==> config.mk <==
export PLATFORM = asap7
export DESIGN_NAME = frame_receiver
export DESIGN_NICKNAME = d
export VERILOG_FILES = /design/src/rtl/frame_receiver.sv
export SDC_FILE = /design/constraint.sdc
export NUM_CORES = 1
export LEC_CHECK = 0
export BUFFER_PORTS_ARGS = -buffer_cell BUFx4_ASAP7_75t_R
export CAP_MARGIN = 20
export CORE_MARGIN = 1
export CORE_UTILIZATION = 30
export CORNER = WC
export DETAILED_ROUTE_END_ITERATION = 16
export PLACE_DENSITY = 0.44
export SETUP_SLACK_MARGIN = 5.0
export SLEW_MARGIN = 0
export SYNTH_ARGS = -nofsm -noshare
export SYNTH_HDL_FRONTEND = slang
export SYNTH_SLANG_ARGS = --single-unit
==> constraint.sdc <==
# times in ps, capacitances in fF
create_clock -name clk -period 580 [get_ports clk]
set_input_delay 58 -clock clk [delete_from_list [all_inputs] [get_ports clk]]
set_output_delay 58 -clock clk [all_outputs]
set_load 0.5 [all_outputs]
==> src/rtl/frame_receiver.sv <==
// Receives the rasterizer's 64-pixel stream into a shadow buffer and commits each
// complete frame to a display buffer. The display buffer is row-scanned onto an 8x8 LED matrix.
module frame_receiver #(
  parameter int unsigned SCAN_DIV = 16
) (
  input  logic       clk,
  input  logic       rst,
  input  logic       frame_sync,
  input  logic [3:0] pixel_in,
  input  logic [2:0] rd_row,
  output logic [7:0] rd_data,
  output logic [7:0] row_sel,
  output logic [7:0] col_data,
  output logic       frame_done,
  output logic       frame_err,
  output logic       busy,
  output logic [7:0] frame_cnt
);

  typedef enum logic [0:0] {
    S_IDLE    = 1'b0,
    S_CAPTURE = 1'b1
  } state_t;

  localparam logic [15:0] SCAN_LAST = 16'(SCAN_DIV - 1);

  // Capture side
  state_t          r_state;
  logic [5:0]      r_pix_cnt;
  logic [7:0][7:0] r_shadow;
  logic [7:0][7:0] r_display;
  logic            r_frame_done;
  logic            r_frame_err;
  logic            r_busy;
  logic [7:0]      r_frame_cnt;

  // Scan side
  logic [15:0]     r_scan_cnt;
  logic [2:0]      r_row_idx;
  logic [7:0]      r_row_sel;
  logic [7:0]      r_col_data;

  logic            w_pix;
  logic            w_unused;
  logic [2:0]      w_x;
  logic [2:0]      w_y;
  logic            w_last;
  logic [7:0][7:0] w_commit;
  logic            w_scan_wrap;
  logic [2:0]      w_row_next;

  assign w_pix    = pixel_in[0];
  assign w_unused = ^pixel_in[3:1];
  assign w_x      = r_pix_cnt[2:0];
  assign w_y      = r_pix_cnt[5:3];
  assign w_last   = (r_pix_cnt == 6'd63);

  // The committed frame must include pixel 63, which lands in the shadow on the same edge.
  always_comb begin
    // NOTE: assign a full default before any partial update so no bit is left to hold its old value (latch).
    w_commit       = r_shadow;
    w_commit[7][7] = w_pix;
  end

  always_ff @(posedge clk) begin
    if (rst) begin
      r_state      <= S_IDLE;
      r_pix_cnt    <= '0;
      // NOTE: both buffers are plain flop arrays, not RAM macros, so clearing them in reset is legal and cheap to express.
      r_shadow     <= '0;
      r_display    <= '0;
      r_frame_done <= 1'b0;
      r_frame_err  <= 1'b0;
      r_busy       <= 1'b0;
      r_frame_cnt  <= '0;
    end else begin
      // NOTE: non-blocking assignments everywhere in sequential logic; every read sees the pre-edge value.
      r_frame_done <= 1'b0;
      r_frame_err  <= 1'b0;
      case (r_state)
        S_IDLE: begin
          if (frame_sync) begin
            r_state   <= S_CAPTURE;
            r_busy    <= 1'b1;
            r_pix_cnt <= '0;
          end
        end
        S_CAPTURE: begin
          if (w_last) begin
            r_shadow[w_y][w_x] <= w_pix;
            r_display          <= w_commit;
            r_frame_cnt        <= r_frame_cnt + 8'd1;
            r_frame_done       <= 1'b1;
            r_pix_cnt          <= '0;
            // A sync coincident with pixel 63 opens the next frame straight away.
            if (!frame_sync) begin
              r_state <= S_IDLE;
              r_busy  <= 1'b0;
            end
          end else if (frame_sync) begin
            r_frame_err <= 1'b1;
            r_pix_cnt   <= '0;
          end else begin
            r_shadow[w_y][w_x] <= w_pix;
            r_pix_cnt          <= r_pix_cnt + 6'd1;
          end
        end
        default: begin
          r_state <= S_IDLE;
          r_busy  <= 1'b0;
        end
      endcase
    end
  end

  assign w_scan_wrap = (r_scan_cnt == SCAN_LAST);
  assign w_row_next  = r_row_idx + 3'd1;

  // The scan runs freely; a new frame shows up on col_data at the next row advance.
  always_ff @(posedge clk) begin
    if (rst) begin
      r_scan_cnt <= '0;
      r_row_idx  <= '0;
      r_row_sel  <= 8'h01;
      r_col_data <= 8'h00;
    end else if (w_scan_wrap) begin
      r_scan_cnt <= '0;
      r_row_idx  <= w_row_next;
      r_row_sel  <= 8'd1 << w_row_next;
      r_col_data <= r_display[w_row_next];
    end else begin
      r_scan_cnt <= r_scan_cnt + 16'd1;
    end
  end

  assign rd_data    = r_display[rd_row];
  assign row_sel    = r_row_sel;
  assign col_data   = r_col_data;
  assign frame_done = r_frame_done;
  assign frame_err  = r_frame_err;
  assign busy       = r_busy;
  assign frame_cnt  = r_frame_cnt;

endmodule

==> summary by stage, run 1 <==
Outcome
The run finished with clean final reports.

Yosys
In this run the mean area of a mapped cell was 0.120 sq um. After technology mapping, the gate count stands at 1138. Summed over all instances, the cell type with the most area after synthesis is DFFHQNx1_ASAP7_75t_R.

Yosys instantiated no cell more often than NAND2x1_ASAP7_75t_R. The number of distinct library cell variants in the gate-level netlist after synthesis is 32. The post-synth net total is 1148.

In the synthesized netlist the dominant register cell turns out to be DFFHQNx1_ASAP7_75t_R. The count of synthesis-stage warnings from yosys is 1. The part of the Yosys area used for sequential elements is 0.384. Counting instances in the post-synthesis netlist gives the leading cell types as NAND2x1_ASAP7_75t_R, BUFx2_ASAP7_75t_R, DFFHQNx1_ASAP7_75t_R, OA211x2_ASAP7_75t_R, INVx1_ASAP7_75t_R.

The number of storage elements in the synthesis netlist is 180. The area of the mapped netlist is 137 sq um. Counting flops with an async set or reset pin after synthesis yields a share of 0. By area the synthesized netlist is led by DFFHQNx1_ASAP7_75t_R, NAND2x1_ASAP7_75t_R, OA211x2_ASAP7_75t_R.

Of the post-synthesis cell area, the dominant cell type holds 0.384.

Worst setup path
The worst endpoint data arrival time is 430 ps. The element type at the critical path start is a flop. Data on the critical path is required at its endpoint by 522 ps. On the worst path, the slowest cell contributes a delay of 98 ps. Along the worst path, the maximum fanout reaches 3. The largest individual stage delay along the critical path comes from the cell DFFHQNx1_ASAP7_75t_R. The setup slack on the worst flop-to-flop path is 93 ps.

The kind of critical path is flop to output pin. STA classifies the critical path endpoint as an output pin. The signal on the critical path passes through NAND2x1 > OA211x2 > OR3x1 > OA21x2 > BUFx4.

Floorplanning
The floorplan has 78 rows. The effective utilization at floorplan is 0.305. The die covers 546 sq um. In this run the count of I/O pins placed on the die edge is 45. The die height is 23.4 um.

The standard cell core area is 449 sq um. The die width is 23.4 um.

Timing
Setup repair after global routing left no endpoint under its margin. The pin slew with the least headroom to its limit is 224 ps. The final setup slack of the worst path is 91.7 ps.

The hold violation count in the final report is 0. The time the worst path needs with I/O delays and setup is 488 ps. Static timing analysis puts the maximum clock frequency at 2050 MHz. The final count of negative-setup-slack endpoints is 0. The number of max-slew violations in the final report is 0. Dividing the final minimum period by the clock period gives 0.842.

The final setup skew is 9.75 ps. The total negative slack is 0 ps. The worst pin sits at a relative slew slack of 0.300. The worst hold-check slack is 19.6 ps.

Pwr
The power per standard cell area is 4580 mW/mm^2. The fraction of power spent switching nets is 0.222. The overall power consumption is 650 uW.

Of the total power, the clock network draws 0.511. The internal power of the cells totals 504 uW. The power dissipated by switching net loads is 144 uW. The part of the power in combinational logic is 0.039. VDD sags by at most 2710 uV. The portion of total power attributed to sequential cells is 0.450. In this run the static leakage power is 1980 nW.

CTS
The insertion delay to the later sink of the worst-skew pair is 118 ps. The maximum buffer depth of the clock tree is 2. The H-tree was split into 4 levels. After clock tree synthesis, the setup repair step added 0 buffers.

The TritonCTS sink count is 180. The number of gates resized after CTS is 0. The clock slew seen by the registers of the worst setup and hold paths is 21 ps.

The TritonCTS clock tree is built. The cell at the root of the clock tree is BUFx8_ASAP7_75t_R. The number of buffers inserted during clock tree synthesis is 17. In this run, post-CTS hold repair placed 2 buffers.

Global routing
For this run, the total global-route usage over all layers was measured as 0.0676. Entering global routing, the biggest net connects 65 pins. The via count of the first global-routing pass was 7613. The sum of overflow across all layers after global routing is 0.

The global-route wire length before repair is 4.49 mm.

Run
Across the run, the number of max-cap violations was 0.

Final layout
Compared with the post-synthesis result, the final layout area differs by 3.85%. The post-route non-filler standard cell count is 1209. The post-layout instance area is 142 sq um.

The utilization after layout is 0.316. The share of cells above drive strength 1 is 0.295. The number of antenna diodes in the final layout is 0. The final-layout fill cell count is 2125.

At the end of the flow, the number of nets in the layout was 1050.

Place
In this run the tool buffered the top-level ports with 41 buffer cells. Counting tap cells, the placed design contains a total of 1175 instances. After detailed placement, the total cell area comes to 134 sq um. Before CTS, the worst setup slack after placement is 95.1 ps.

The routability-driven placement congestion ratio is 0.544. The post-DP HPWL is 2.10 mm.

Drt
Wires add up to 3.01 mm. The number of iterations in the first detailed-routing pass is 4. The routed layout has 8745 vias. The routed length per placed instance is 2.49 um. In this run the remaining antenna-violating nets after routing total 0.

In the routed design, unresolved DRC markers number 0. After detailed routing, the number of vias per cell comes to 7.23. The starting DRC count in detailed routing is 196.

Worst hold path
In this run the worst hold path is classified as input pin to flop.
-- power groups by stage --
stage          clock, mW  combinational [mW]  sequential [mW]
2_1_floorplan          0              0.0203            0.302
3_3_place_gp           0              0.0256            0.302
3_5_place_dp           0              0.0256            0.302
4_1_cts            0.337              0.0258            0.293
5_1_grt            0.348              0.0270            0.292
6_report           0.332              0.0254            0.293
-- layout by cell type (no fill, tap or decap), types with 3 or more instances in the layout --
| cell | n |
|---|---|
| OAI21x1_ASAP7_75t_R | 33 |
| INVx5_ASAP7_75t_R | 4 |
| BUFx16f_ASAP7_75t_R | 16 |
| BUFx2_ASAP7_75t_R | 19 |
| OA211x2_ASAP7_75t_R | 136 |
| AND2x2_ASAP7_75t_R | 30 |
| BUFx4_ASAP7_75t_R | 41 |
| NOR2x1_ASAP7_75t_R | 16 |
| AND4x1_ASAP7_75t_R | 11 |
| AOI21x1_ASAP7_75t_R | 3 |
| OA21x2_ASAP7_75t_R | 22 |
| NAND2x1_ASAP7_75t_R | 185 |
| DFFHQNx1_ASAP7_75t_R | 179 |
| XNOR2x2_ASAP7_75t_R | 6 |
| OR3x1_ASAP7_75t_R | 68 |
| INVx1_ASAP7_75t_R | 108 |
| XOR2x2_ASAP7_75t_R | 3 |
| AOI221x1_ASAP7_75t_R | 3 |
| AO32x1_ASAP7_75t_R | 4 |
| OR5x1_ASAP7_75t_R | 7 |
| OR4x1_ASAP7_75t_R | 10 |
| AO22x1_ASAP7_75t_R | 6 |
| BUFx5_ASAP7_75t_R | 3 |
| BUFx3_ASAP7_75t_R | 6 |
| INVx3_ASAP7_75t_R | 3 |
| AO21x1_ASAP7_75t_R | 33 |
| OR2x2_ASAP7_75t_R | 7 |
| AND3x1_ASAP7_75t_R | 69 |
-- worst paths after layout --
path | cells past startpoint | endpoint | start
worst min-delay path | 3 | col_data[7] | rst
worst max register to register | 5 | r_scan_cnt[15] | r_scan_cnt[0]
worst max-delay path | 5 | rd_data[5] | r_display[45]
worst min register to register | 1 | col_data[7] | col_data[7]
-- registers in the layout (all words and copies together) (netlist names) --
name        count
r_display      64
r_shadow       63
r_scan_cnt     16
col_data        8
frame_cnt       8
row_sel         8
r_pix_cnt       6
r_row_idx       3
busy            1
frame_done      1
frame_err       1
r_state         1
-- per-layer routing --
| metal | wire [um] | share of wire | up-vias | track usage |
|---|---|---|---|---|
| M5 | 47 | 0.016 | 0 | 0.0170 |
| M1 | - | - | 3548 | - |
| M2 | 1440 | 0.48 | 4928 | 0.171 |
| M7 | 0 | 0 | - | 0 |
| M4 | 110 | 0.037 | 33 | 0.0146 |
| M3 | 1410 | 0.47 | 236 | 0.128 |
| M6 | 0 | 0 | 0 | 0 |
-- cells by family (layout without fill, tap and decap cells) --
| group | after synthesis | after routing | synth area share |
|---|---|---|---|
| flops | 180 | 180 | 0.384 |
| buf+inv | 296 | 211 | 0.136 |
| compound gates | 245 | 245 | 0.204 |
| simple gates | 407 | 407 | 0.265 |
| xor+xnor | 10 | 10 | 0.0118 |
-- critical path, delay by kind of cell, from the launching register on --
family / cells / cell delay [ps]
DFF: 1 / 98
AOI/OAI and AO/OA: 2 / 96
and+or+nand+nor: 2 / 82
buffers and inverters: 1 / 38
-- cell type report --
type	instances	area (sq um)	share of cell area
clock buffer	22	6.71	0.0472
clock inverter	10	1.18	0.00831
inverter	109	4.81	0.0339
multi-input combinational	662	65.8	0.463
sequential	180	52.5	0.369
tap	156	4.55	0.0320
timing repair buffer	70	6.59	0.0464
Note: power is estimated with default switching activity, not from simulation.
==> inputs of run 2 (changes only) <==
PLACE_DENSITY = 0.46   (was 0.44)
clock period = 438 ps   (was 580 ps; I/O delays follow)
==> summary by stage, run 2 (synthesized netlist as in run 1, its figures left out) <==
CTS
The TritonCTS clock tree is built. The number of levels the H-tree was split into came to 4 (unchanged). The number of buffers inserted during clock tree synthesis is 17 (unchanged). The TritonCTS sink count is 180 (unchanged).

The maximum buffer depth of the clock tree is 2 (unchanged). The insertion delay to the later sink of the worst-skew pair is 117 ps (about the same). The clock slew seen by the registers of the worst setup and hold paths is 20 ps (about the same).

The cell at the root of the clock tree is BUFx8_ASAP7_75t_R.

Place
The routability-driven placement congestion ratio is 0.535 (-1.7%). The number of buffers inserted by port buffering is 41 (unchanged). The placed standard-cell area was 137 sq um (+2.3%). The post-DP HPWL came to 2.07 mm (-1.3%).

Worst setup path
The largest stage delay on the critical path is 96 ps (about the same). Walking the worst path, the cells encountered are NAND2x1 > OA211x2 > OR3x1 > OA21x2 > BUFx6f. The depth of the worst register-to-register path is 5 (unchanged).

The worst setup path is launched from a flop. The worst endpoint data arrival time is 393 ps (-38 ps). The highest fanout seen on the critical path is 2 (-1). Among all stages on the critical path, the largest delay is contributed by DFFHQNx1_ASAP7_75t_R. The critical path is of the flop to output pin type. The type of destination of the critical path is an output pin. The critical path data required time is 394 ps (-128 ps).

Timing
The portion of the clock cycle consumed by the worst path in the final layout is 0.996. The worst hold-check slack came to 12.2 ps (-7.38 ps). The final setup skew is 10.6 ps (+0.880 ps). Setup repair after global routing could not meet its margin everywhere. The final count of negative-setup-slack endpoints was 0 (unchanged). Based on the critical path, the design can be clocked at up to 2290 MHz.

The number of max-slew violations in the final report is 0 (unchanged). The hold violation count in the final report was 0 (unchanged). The headroom to the max-slew limit is 0.368 (+0.0682). The smallest clock period supported by the final layout is computed as 436 ps. The pin slew with the least headroom to its limit is 202 ps (-21.8 ps).

Drt
The starting DRC count in detailed routing is 293 (+49%). The number of vias in the routed layout is 9070 (+3.7%). The total length of routed wires came to 3.05 mm (+1.3%). The number of design rule violations left after detail routing is 0 (unchanged). The routed length per placed instance is 2.41 um (-3.0%). The number of iterations in the first detailed-routing pass is 4 (unchanged).

The routed length on M3 is 1.36 mm (-3.6%). The detailed-routing wirelength on M2 came to 1.47 mm (+1.8%). The number of routed nets with antenna violations is 0 (unchanged). The wire length on M4 was 157 um (+43%).

The number of vias per cell after detailed routing came to 7.18 (-0.72%).

Final layout
Leaving out fill and tap cells, the most frequent cells in the layout are NAND2x1_ASAP7_75t_R, DFFHQNx1_ASAP7_75t_R, OA211x2_ASAP7_75t_R, INVx1_ASAP7_75t_R, AND3x1_ASAP7_75t_R. In the final layout, the registers with the most flip-flops are r_display (64), r_shadow (63), r_scan_cnt (16). The area taken by multi-input logic gates is 65.8 sq um (unchanged). The antenna cell count is 0 (unchanged).

More flip-flops sit in one register than any other, and that register is r_display. The post-layout instance area is 148 sq um (+4.3%). The final-layout fill cell count is 2091 (-1.6%).

Compared with the post-synthesis result, the final layout area differs by 8.31%. The post-layout net count came to 1104 (+5.1%). The flip-flop count of the largest register after layout was 64 (unchanged).

The most common cell after layout, fill and taps aside is NAND2x1_ASAP7_75t_R. The share of cells above drive strength 1 came to 0.330 (+0.0344). The area taken by flip-flops and latches is 52.5 sq um (unchanged).

Run
The max-cap violation count is 0 (unchanged).

Pwr
The worst supply voltage drop on vdd came to 4860 uV (+79%). The power per standard cell area was 6160 mW/mm^2 (+35%). The static power due to leakage came to 2150 nW (+8.3%).

Global routing
The global routing usage on M3 came to 0.122 (-0.00540). The largest net degree at the start of global routing was 65 (unchanged). The most heavily used metal layer in global routing is M2. The M4 track demand over resource in global routing is 0.0158 (+0.00129). The global routing usage summed across all routing layers is 0.0684 (+0.000850).

The global-route wire length before repair is 4.56 mm (+1.4%). The global-route M2 utilization is 0.180 (+0.00838). The via count of the first global-routing pass is 7785 (+2.3%). The sum of overflow across all layers after global routing was 0 (unchanged).

Worst hold path
The count of cells along the worst hold path was 3 (unchanged). The class of the worst hold path is input pin to flop.

Floorplanning
The die height is 23.4 um (unchanged). The die footprint was 546 sq um (unchanged). The standard cell core area is 449 sq um (unchanged). The effective utilization at floorplan is 0.305 (unchanged). The die width is 23.4 um (unchanged). The I/O pin count is 45 (unchanged).

The standard-cell row count is 78 (unchanged).

Outcome
The run finished with clean final reports.
## run 2: cell count changes in the layout (fill, tap and decap cells not counted)
cell	change
BUFx2_ASAP7_75t_R	+42
BUFx6f_ASAP7_75t_R	+16
BUFx4_ASAP7_75t_R	-8
BUFx3_ASAP7_75t_R	+5
BUFx24_ASAP7_75t_R	+4
INVx5_ASAP7_75t_R	-3
BUFx5_ASAP7_75t_R	-2
BUFx10_ASAP7_75t_R	+1
BUFx4f_ASAP7_75t_R	+1
CKINVDCx5p33_ASAP7_75t_R	-1
INVx6_ASAP7_75t_R	-1
## run 2: layer usage
| metal | vias to the layer above | share of wire |
|---|---|---|
| M1 | 3656 | - |
| M2 | 5002 | 0.48 |
| M3 | 359 | 0.45 |
| M4 | 53 | 0.052 |
| M5 | 0 | 0.022 |
| M6 | 0 | 0 |
| M7 | - | 0 |
## run 2: repair_timing
item,4_1_cts,5_1_grt
hold buffers,1,0
setup endpoints to repair,8,35
gates resized for setup,13,10
setup buffers,18,5
hold endpoints to repair,2,0
pin swaps,28,23
## run 2: final cells by class
cell class / count / area share
clock inverter: 5 / 0.00295
clock buffer: 27 / 0.0558
multi-input combinational: 662 / 0.444
inverter: 109 / 0.0325
timing repair buffer: 124 / 0.0802
tap: 156 / 0.0307
sequential: 180 / 0.354
## run 2: where the power goes
part	switching [mW]	total, mW	internal, mW	leakage [nW]
clock	0.165	0.490	0.324	188
sequential	0.000610	0.387	0.386	453
combinational	0.0201	0.0367	0.0150	1510
total	0.186	0.913	0.726	2150
## run 2: path summary, 6_finish.rpt
| path | start | endpoint | slack, ps |
|---|---|---|---|
| setup / recovery | r_display[47] | rd_data[7] | 2 |
| hold / removal | rst | r_shadow[42] | 12 |
| setup reg to reg | r_scan_cnt[0] | r_scan_cnt[15] | 16 |
| hold reg to reg | col_data[6] | col_data[6] | 85 |
## run 2: critical path: cells and delay by family, from the launching register on
kind,cells,cell delay (ps)
AOI/OAI and AO/OA,2,87
DFF,1,96
buffers and inverters,1,28
and+or+nand+nor,2,64
## run 2: metrics by stage
| stage | setup slack, ps | utilization | power (mW) | std cells | setup TNS, ps |
|---|---|---|---|---|---|
| 2_1_floorplan | -25.3 | - | 0.426 | 1138 | -26.1 |
| 5_1_grt | -13.6 | 0.330 | 0.934 | 1263 | -49.4 |
| 4_1_cts | -3.48 | 0.328 | 0.920 | 1258 | -3.48 |
| 6_report | 1.60 | 0.330 | 0.913 | 1263 | 0 |
| 3_3_place_gp | 14.8 | 0.305 | 0.435 | 1207 | 0 |
| 3_5_place_dp | 16.7 | 0.305 | 0.435 | 1207 | 0 |
==> inputs of run 3 (changes only) <==
REMOVE_ABC_BUFFERS = 1   (was unset)
==> summary by stage, run 3 (synthesized netlist as in run 1, its figures left out) <==
CTS
The clock slew seen by the registers of the worst setup and hold paths is 20 ps (about the same). The cell at the root of the clock tree is BUFx8_ASAP7_75t_R. The TritonCTS sink count came to 180 (unchanged). The number of buffers inserted during clock tree synthesis is 17 (unchanged). The number of levels the H-tree was split into is 4 (unchanged). The maximum buffer depth of the clock tree is 2 (unchanged). The insertion delay to the later sink of the worst-skew pair is 117 ps (about the same). TritonCTS built the clock tree.

Drt
The total length of routed wires is 3.11 mm (+2.2%). The routed length per placed instance is 2.44 um (+1.2%). The number of design rule violations left after detail routing is 0 (unchanged). The number of iterations in the first detailed-routing pass is 4 (unchanged).

The number of vias in the routed layout was 9197 (+1.4%). The number of vias per cell after detailed routing came to 7.21 (+0.37%). The number of routed nets with antenna violations is 0 (unchanged). The starting DRC count in detailed routing came to 241 (-18%).

Outcome
The run finished with clean final reports.

Global routing
The via count of the first global-routing pass is 8231 (+5.7%). The sum of overflow across all layers after global routing is 0 (unchanged). The global routing usage summed across all routing layers came to 0.0705 (+0.00205). The largest net degree at the start of global routing is 65 (unchanged).

The global-route wire length before repair was 4.67 mm (+2.4%).

Worst setup path
The worst endpoint data arrival time came to 393 ps (about the same). The highest fanout seen on the critical path was 2 (unchanged). The sum of buffers and inverters on the critical path is 1 (unchanged). STA classifies the critical path startpoint as a flop. The largest stage delay on the critical path was 93 ps (-3 ps). The type of destination of the critical path is an output pin.

The slowest stage of the critical path is the DFFHQNx1_ASAP7_75t_R cell. Walking the worst path, the cells encountered are NAND2x1 > OA211x2 > AO21x1 > OA21x2 > BUFx6f. The kind of critical path is flop to output pin. The kind of cell with the highest combined delay along the critical path is compound AO/OA/AOI/OAI gates.

The critical path data required time is 394 ps (about the same).

Final layout
The top cell types in the final layout, fill and taps aside, are NAND2x1_ASAP7_75t_R, DFFHQNx1_ASAP7_75t_R, OA211x2_ASAP7_75t_R, INVx1_ASAP7_75t_R, BUFx2_ASAP7_75t_R. The post-layout instance area came to 148 sq um (-0.12%). The utilization after layout came to 0.330 (-0.000389). The final-layout fill cell count is 2096 (+0.24%). The share of cells above drive strength 1 is 0.337 (+0.00689). Leaving out fill and tap cells, the most frequent cell in the layout is NAND2x1_ASAP7_75t_R. In the final layout, the registers with the most flip-flops are r_display (64), r_shadow (63), r_scan_cnt (16). The area taken by multi-input logic gates is 65.9 sq um (+0.13%). Ranked by flip-flop count, first place goes to r_display. The post-layout net count was 1117 (+1.2%). The synthesis-to-layout area growth is 8.18%. The antenna cell count is 0 (unchanged). The area taken by flip-flops and latches is 52.5 sq um (unchanged). The flip-flop count of the largest register after layout is 64 (unchanged).

Floorplanning
The I/O pin count is 45 (unchanged). The die height is 23.4 um (unchanged). The die footprint is 546 sq um (unchanged). The effective utilization at floorplan was 0.305 (unchanged). The die width came to 23.4 um (unchanged).

The standard-cell row count is 78 (unchanged). The standard cell core area was 449 sq um (unchanged).

Pwr
The cell internal power dissipation is 679 uW (-6.4%). The worst supply voltage drop on vdd came to 2930 uV (-40%). The power dissipated by switching net loads came to 179 uW (-3.8%). The fraction of power spent switching nets is 0.208 (+0.00443). The power per standard cell area is 5810 mW/mm^2 (-5.7%). The portion of total power attributed to sequential cells is 0.450 (+0.026). The part of the power in combinational logic is 0.043 (+0.003). The clock network fraction of total power is 0.506 (-0.030). The overall power consumption was 860 uW (-5.8%). The static power due to leakage was 2150 nW (about the same).

Place
The number of buffers inserted by port buffering is 41 (unchanged). The routability-driven placement congestion ratio came to 0.541 (+1.2%). The placed standard-cell area is 137 sq um (about the same). The post-DP HPWL is 2.04 mm (-1.4%).

Timing
The hold violation count in the final report is 0 (unchanged). Setup repair after global routing could not meet its margin everywhere. The total negative slack is 0 ps (unchanged). The headroom to the max-slew limit is 0.332 (-0.0359). The final count of negative-setup-slack endpoints is 0 (unchanged).

The maximum clock frequency is 2290 MHz (about the same). The number of max-slew violations in the final report is 0 (unchanged). The pin slew with the least headroom to its limit is 214 ps (+11.5 ps). The portion of the clock cycle consumed by the worst path in the final layout came to 0.996 (about the same). The final setup skew is 8.98 ps (-1.64 ps).

The time the worst path needs with I/O delays and setup is 436 ps (-0.0208 ps).

Run
The max-cap violation count is 0 (unchanged).

Worst hold path
The worst hold path belongs to the class input pin to flop.
run 3: cell count changes in the layout (fill, tap and decap cells not counted), sizes merged:
cell	previous run	this run
NOR2	17	18
BUF	151	164
INV	114	113
run 3: worst paths after layout:
kind | from | end | slack [ps] | depth (start not counted)
min reg2reg | col_data[6] | col_data[6] | 86 | 1
max | r_display[23] | rd_data[7] | 2 | 5
min | frame_sync | frame_err | 8 | 3
max reg2reg | r_scan_cnt[0] | r_scan_cnt[15] | 17 | 5
run 3: worst min-delay path, delay by kind of cell:
kind / cells / cell delay (ps)
and+or+nand+nor: 1 / 28
buffers and inverters: 2 / 72
run 3: area by class of cell:
| class | instances | share of cell area |
|---|---|---|
| inverter | 109 | 0.0325 |
| clock inverter | 4 | 0.00197 |
| tap | 156 | 0.0307 |
| clock buffer | 28 | 0.0493 |
| timing repair buffer | 136 | 0.0860 |
| sequential | 180 | 0.355 |
| multi-input combinational | 663 | 0.445 |
run 3: per-layer routing:
layer	vias up	global-route usage	wire length (um)
M6	0	0	0
M1	3683	-	-
M3	368	0.133	1440
M2	5106	0.176	1420
M7	-	0	0
M5	0	0.0136	35
M4	40	0.0222	216
run 3: power groups by stage:
stage	clock [mW]	combinational [mW]	sequential, mW
global route	0.455	0.0396	0.387
global placement	0	0.0358	0.399
floorplan	0	0.0167	0.400
finish	0.435	0.0374	0.387
detailed placement	0	0.0357	0.399
CTS	0.442	0.0375	0.387
run 3: per-stage QoR:
stage	hold slack [ps]	worst slack, ps	instances
after floorplan	36.8	-325	951
after global placement	86.0	9.30	1206
after detailed placement	86.1	9.93	1206
after CTS	1.77	-3.25	1267
after global routing	3.60	-11.6	1276
final	7.74	1.62	1276
run 3: timing repair:
action / 4_1_cts / 5_1_grt
hold buffers: 4 / 0
pin swaps: 26 / 5
setup buffers: 25 / 8
cloned: 0 / 1
setup endpoints to repair: 16 / 55
gates resized for setup: 13 / 5
hold endpoints to repair: 8 / 0
